[src/rtl/briey_reset_seq.sv]
// Reset sequencer for the Briey SoC: waits for PLL lock, holds the core in reset, then monitors lock, reset key and watchdog.
// Optional watchdog is built only when BRIEY_RSTSEQ_WDT_EN is defined.
module briey_reset_seq #(
  parameter int DEBOUNCE_CYCLES = 50000,
  parameter int HOLD_CYCLES     = 1024,
  parameter int WDT_CYCLES      = 16777216
) (
  input  logic       io_axiClk,
  input  logic       io_reset,
  input  logic       io_pllLock,
  input  logic       io_keyResetN,
  input  logic       io_keyIrqN,
  input  logic       io_wdtKick,
  output logic       io_coreReset,
  output logic       io_coreInterrupt,
  output logic [1:0] io_resetCause,
  output logic [1:0] io_state
);

  localparam int DB_W = (DEBOUNCE_CYCLES > 1) ? $clog2(DEBOUNCE_CYCLES) : 1;
  localparam int HOLD_W = (HOLD_CYCLES > 1) ? $clog2(HOLD_CYCLES) : 1;
  localparam logic [DB_W-1:0] DB_MAX = DB_W'(DEBOUNCE_CYCLES - 1);
  localparam logic [HOLD_W-1:0] HOLD_MAX = HOLD_W'(HOLD_CYCLES - 1);

  typedef enum logic [1:0] {
    WAIT_LOCK = 2'b00,
    HOLD      = 2'b01,
    RUN       = 2'b10
  } state_t;

  state_t state;
  logic lock_s1, lock_s2;
  // bit 0: reset key, bit 1: interrupt key; both active-low, released = 1
  logic [1:0] key_s1, key_s2;
  logic [1:0] key_deb;
  logic [HOLD_W-1:0] hold_cnt;
  logic key_pressed, irq_level, wdt_expire;

  always_ff @(posedge io_axiClk) begin
    if (io_reset) begin
      lock_s1 <= 1'b0;
      lock_s2 <= 1'b0;
      key_s1  <= 2'b11;
      key_s2  <= 2'b11;
    end else begin
      lock_s1 <= io_pllLock;
      lock_s2 <= lock_s1;
      key_s1  <= {io_keyIrqN, io_keyResetN};
      key_s2  <= key_s1;
    end
  end

  for (genvar k = 0; k < 2; k++) begin : g_db
    logic [DB_W-1:0] cnt;
    logic deb;

    always_ff @(posedge io_axiClk) begin
      if (io_reset) begin
        cnt <= '0;
        deb <= 1'b1;
      end else if (key_s2[k] == deb) begin
        cnt <= '0;
      end else if (cnt == DB_MAX) begin
        deb <= key_s2[k];
        cnt <= '0;
      end else begin
        cnt <= cnt + 1'b1;
      end
    end

    assign key_deb[k] = deb;
  end

  assign key_pressed = ~key_deb[0];
  assign irq_level   = ~key_deb[1];

`ifdef BRIEY_RSTSEQ_WDT_EN
  localparam int WDT_W = (WDT_CYCLES > 1) ? $clog2(WDT_CYCLES) : 1;
  localparam logic [WDT_W-1:0] WDT_MAX = WDT_W'(WDT_CYCLES - 1);

  logic kick_s1, kick_s2, kick_d;
  logic kick_rise;
  logic [WDT_W-1:0] wdt_cnt;

  assign kick_rise  = kick_s2 & ~kick_d;
  assign wdt_expire = (state == RUN) && (wdt_cnt == WDT_MAX);

  always_ff @(posedge io_axiClk) begin
    if (io_reset) begin
      kick_s1 <= 1'b0;
      kick_s2 <= 1'b0;
      kick_d  <= 1'b0;
      wdt_cnt <= '0;
    end else begin
      kick_s1 <= io_wdtKick;
      kick_s2 <= kick_s1;
      kick_d  <= kick_s2;
      if ((state != RUN) || kick_rise || wdt_expire)
        wdt_cnt <= '0;
      else
        wdt_cnt <= wdt_cnt + 1'b1;
    end
  end
`else
  logic unused_kick;
  assign unused_kick = io_wdtKick;
  assign wdt_expire  = 1'b0;
`endif

  // Outputs are set from the state being entered, so core reset and the
  // interrupt gate change on the same edge as the state.
  always_ff @(posedge io_axiClk) begin
    if (io_reset) begin
      state            <= WAIT_LOCK;
      hold_cnt         <= '0;
      io_coreReset     <= 1'b1;
      io_coreInterrupt <= 1'b0;
      io_resetCause    <= 2'b00;
    end else begin
      case (state)
        WAIT_LOCK: begin
          io_coreReset     <= 1'b1;
          io_coreInterrupt <= 1'b0;
          hold_cnt         <= '0;
          if (lock_s2) state <= HOLD;
        end
        HOLD: begin
          if (!lock_s2) begin
            state            <= WAIT_LOCK;
            hold_cnt         <= '0;
            io_coreReset     <= 1'b1;
            io_coreInterrupt <= 1'b0;
          end else if (key_pressed) begin
            hold_cnt         <= '0;
            io_coreReset     <= 1'b1;
            io_coreInterrupt <= 1'b0;
          end else if (hold_cnt == HOLD_MAX) begin
            state            <= RUN;
            hold_cnt         <= '0;
            io_coreReset     <= 1'b0;
            io_coreInterrupt <= irq_level;
          end else begin
            hold_cnt         <= hold_cnt + 1'b1;
            io_coreReset     <= 1'b1;
            io_coreInterrupt <= 1'b0;
          end
        end
        RUN: begin
          hold_cnt <= '0;
          if (!lock_s2) begin
            state            <= WAIT_LOCK;
            io_resetCause    <= 2'b11;
            io_coreReset     <= 1'b1;
            io_coreInterrupt <= 1'b0;
          end else if (key_pressed) begin
            state            <= HOLD;
            io_resetCause    <= 2'b01;
            io_coreReset     <= 1'b1;
            io_coreInterrupt <= 1'b0;
          end else if (wdt_expire) begin
            state            <= HOLD;
            io_resetCause    <= 2'b10;
            io_coreReset     <= 1'b1;
            io_coreInterrupt <= 1'b0;
          end else begin
            io_coreReset     <= 1'b0;
            io_coreInterrupt <= irq_level;
          end
        end
        default: begin
          state            <= WAIT_LOCK;
          hold_cnt         <= '0;
          io_coreReset     <= 1'b1;
          io_coreInterrupt <= 1'b0;
        end
      endcase
    end
  end

  assign io_state = state;

endmodule
[config.mk]
export PLATFORM = ihp-sg13g2
export DESIGN_NAME = briey_reset_seq
export DESIGN_NICKNAME = d
export VERILOG_FILES = /design/src/rtl/briey_reset_seq.sv
export SDC_FILE = /design/constraint.sdc
export NUM_CORES = 1
export LEC_CHECK = 0
export ABC_AREA = 1
export CAP_MARGIN = 20
export CELL_PAD_IN_SITES_DETAIL_PLACEMENT = 1
export CELL_PAD_IN_SITES_GLOBAL_PLACEMENT = 1
export CORE_MARGIN = 24
export CORE_UTILIZATION = 45
export CTS_CLUSTER_DIAMETER = 50
export DETAILED_ROUTE_END_ITERATION = 8
export DONT_BUFFER_PORTS = 1
export GPL_TIMING_DRIVEN = 0
export PLACE_DENSITY = 0.88
export SLEW_MARGIN = 25
export SYNTH_ARGS = -nofsm -noshare
export SYNTH_HDL_FRONTEND = slang
export SYNTH_SLANG_ARGS = --single-unit
export TNS_END_PERCENT = 100
[constraint.sdc]
create_clock -name io_axiClk -period 1.3 [get_ports io_axiClk]
set_input_delay 0.26 -clock io_axiClk [delete_from_list [all_inputs] [get_ports io_axiClk]]
set_output_delay 0.26 -clock io_axiClk [all_outputs]
set_load 0.005 [all_outputs]
==> flow_summary_export.csv <==
group,metric,value,unit
run_status,status,"complete, but fails checks",
run_status,violations,"setup timing",
grt,use_metal2,15.0,%
floorplan,coreArea,9480,um2
grt,grt_pass1_wl,13600,um
floorplan,rows,25,
logic_synthesis,synth.area.mux_share,0,%
setup_path,worstSetupStartpointType,"flop",
clocking,cts_hold_buffers,0,
logic_synthesis,synth_seq_cells,56,
clocking,htree_levels,3,
setup_path,path_cells,"nand2_2 > nor3_2 > nand4_1 > nor3_2 > nand4_1 > nor3_2 > nand3_1 > nand2_1 > nor2b_2",
clocking,cts_tree,"done",
sta,rsz0062_at_grt,"yes",
logic_synthesis,synth_compound_area_share,1.80,%
logic_synthesis,synthTopCellsByArea,"dfrbpq_1, nor2_1, nor3_1, inv_1, nand2_1",
hold_path,min_to,"lock_s1",
grt,grt_antenna_before_repair,0,
setup_path,end_kind,"flop",
floorplan,io_pins,12,
sta,finalClockSkew,0.00475,ns
pwr,pwr-share-seq,77.1,%
run,max_cap_viol_count,0,
routing,wl_per_cell,22.6,um
logic_synthesis,synth_area_leader_cell,"dfrbpq_1",
grt,metal3_usage,7.54,%
logic_synthesis,syn-cell-area,4540,um2
clocking,clock-sinks,56,
clocking,path_clk_slew,0.05,ns
logic_synthesis,netlist.area_leader.share,60.5,%
hold_path,hold_depth,1,
place,port-buffer-count,0,
sta,period_share,104,%
setup_path,cp_slowest_cell,"dfrbpq_2",
setup_path,reg2reg_from,"g_db[0].cnt[0]",
pwr,irDropWorstVdd,3640,uV
logic_synthesis,synth_flop_cell,"dfrbpq_1",
sta,setup_viol,13,
logic_synthesis,synthXorXnorAreaFrac,0.640,%
sta,hold_viol,0,
finish,syn2layout_area_growth,28.4,%
grt,grt.metal4_usage,0.126,%
grt,grt.total_usage,5.43,%
setup_path,worst_ep_required_time,1.42,ns
pwr,p_sw,0.000425,W
routing,vias,2140,
pwr,p_leak,204,nW
grt,grt_start_max_net_pins,9,
clocking,clkLatencyLatePin,0.23,ns
grt,grt_pass1_vias,2182,
sta,fin_crit,1.35,ns
setup_path,crit_arrival,1.47,ns
setup_path,critPathKind,"flop to flop",
routing,ant_nets,0,
setup_path,r2r_slack,-0.05,ns
sta,max_freq,742,MHz
routing,routed_wl,9180,um
sta,drv_fanout,0,
pwr,p_per_area,518,nW/um2
hold_path,hp-start,"io_reset",
clocking,cts_made_buffers,9,
sta,tightest_slew,0.204,ns
finish,layoutNonFillerInstCount,407,
floorplan,die_width,148,um
floorplan,die_area,22000,um2
logic_synthesis,syn-mean-instance-area,16.6,um2
pwr,p_sw_share,14.1,%
logic_synthesis,synth_comb_area_leader,"simple AND/OR/NAND/NOR gates",
setup_path,path_buf_inv,0,
clocking,clock_path_buffers,2,
sta,drv_slew,0,
grt,busiest_layer,"Metal2",
logic_synthesis,synth-seq-area-share,60.5,%
logic_synthesis,yosysMostFrequentCell,"dfrbpq_1",
finish,final_nets,415,
grt,grt_overflow,0,
place,place_hpwl,5180,um
logic_synthesis,ys_warn_count,1,
logic_synthesis,synth_common_cells,"dfrbpq_1, nor2_1, inv_1",
pwr,p_int,0.00259,W
pwr,power_frac_comb,2.4,%
place,gp_congestion,0.483,
setup_path,cp_max_fo,4,
routing,drc,0,
sta,max-slew-margin-rel,91.9,%
logic_synthesis,synth.distinct_cells,24,
routing,firstDrtPassIters,4,
setup_path,max_stage_delay,0.19,ns
logic_synthesis,synthSimpleGateAreaFrac,31.6,%
pwr,clockPowerShare,20.5,%
logic_synthesis,syn_inst,273,
sta,fin_tns_setup,-0.404,ns
floorplan,taps,0,
routing,drt_iter0_markers,162,
setup_path,r2r_cells,9,
floorplan,start_util,47.8,%
sta,setup_ws,-0.0486,ns
setup_path,crit_family,"simple AND/OR/NAND/NOR gates",
place,place_inst,332,
setup_path,path_common_cell,"nor3_2",
finish,drive_gt1_share,20.9,%
routing,avgViaCountPerCell,5.26,
hold_path,holdCritPathClass,"input port to flop",
finish,n_antenna_cell,0,
setup_path,r2r_end,"g_db[0].cnt[15]",
floorplan,die_h,148,um
clocking,cts-root-buf,"buf_4",
==> worst register-to-register path, stage by stage, from the launching register on <==
cell and delay, ns:
dfrbpq_2 0.19, nand2_2 0.07, nor3_2 0.10, nand4_1 0.18, nor3_2 0.12, nand4_1 0.16
nor3_2 0.18, nand3_1 0.13, nand2_1 0.07, nor2b_2 0.03
==> worst max path at each step <==
stage	start	to	slack (ns)	depth (start not counted)
after global routing	g_db[0].cnt[1]	g_db[0].cnt[15]	-0.21	9
after CTS	g_db[0].cnt[0]	g_db[0].cnt[15]	-0.09	9
final	g_db[0].cnt[0]	g_db[0].cnt[15]	-0.05	9
after floorplan	g_db[0].cnt[0]	g_db[0].cnt[15]	-0.01	9
after global placement	g_db[0].cnt[0]	g_db[0].cnt[15]	-0.22	9
after detailed placement	hold_cnt[0]	hold_cnt[2]	-0.27	14
==> logic make-up after synthesis <==
kind of cell	count (synthesis)
compound gates	9
xor+xnor	2
buf+inv	43
flops	56
other cells	1
simple gates	162
==> flip-flops by register name (all words and copies together), names as in the netlist <==
| register | flops |
|---|---|
| g_db.cnt | 32 |
| g_db.deb | 2 |
| hold_cnt | 10 |
| io_coreInterrupt | 1 |
| io_coreReset | 1 |
| io_resetCause | 2 |
| io_state | 2 |
| key_s1 | 2 |
| key_s2 | 2 |
| lock_s1 | 1 |
| lock_s2 | 1 |
==> power by group through the flow <==
stage	logic [W]	clock network, W	registers (W)
global route	0.0000850	0.000693	0.00232
finish	0.0000738	0.000617	0.00233
global placement	0.0000506	0	0.00236
floorplan	0.0000457	0	0.00235
detailed placement	0.0000551	0	0.00236
CTS	0.0000599	0.000625	0.00232
==> layer usage <==
metal,up-vias,wire [um]
Metal5,-,0
Metal4,0,330
Metal3,46,3390
Metal2,960,5460
Metal1,1134,-
==> area by class of cell <==
cell class | count | area, um2
plain buffers | 2 | 18.1
multi-input cells | 173 | 1710
flip-flops and latches | 56 | 2760
clock buffers | 9 | 131
fillers | 640 | 3660
inverters | 39 | 223
repair buffers | 72 | 579
tie cells | 56 | 406
==> repair_timing <==
| item | CTS | global route |
|---|---|---|
| setup endpoints to repair | 35 | 40 |
| gates resized for setup | 30 | 32 |
| pin swaps | 16 | 19 |
| setup buffers | 41 | 49 |
| endpoints found under the hold margin | 0 | 0 |
==> stage by stage <==
stage               setup WS (ns)  power, W  hold slack, ns  cell area, um2  utilization (%)
finish                    -0.0486   0.00302          0.0768            5820             61.4
global route               -0.208   0.00310          0.0512            5820             61.4
CTS                       -0.0925   0.00301          0.0676            5490             57.9
detailed placement         -0.265   0.00241           0.252            4960             52.4
global placement           -0.215   0.00241           0.246            4940             52.1
floorplan                 -0.0140   0.00240           0.243            4940                -
==> layout by cell type, fill, tap and decap left out, types with 6 or more instances in the layout <==
master	instances
buf_1	63
tiehi	56
dfrbpq_1	49
nor2_1	44
inv_1	33
nor3_1	26
nor3_2	18
nand2_2	15
nand2_1	13
buf_4	11
nand3_1	9
nor2_2	9
buf_2	7
nor2b_2	7
dfrbpq_2	7
inv_2	6
nand2b_1	6
Power figures use the tool's default switching activity.
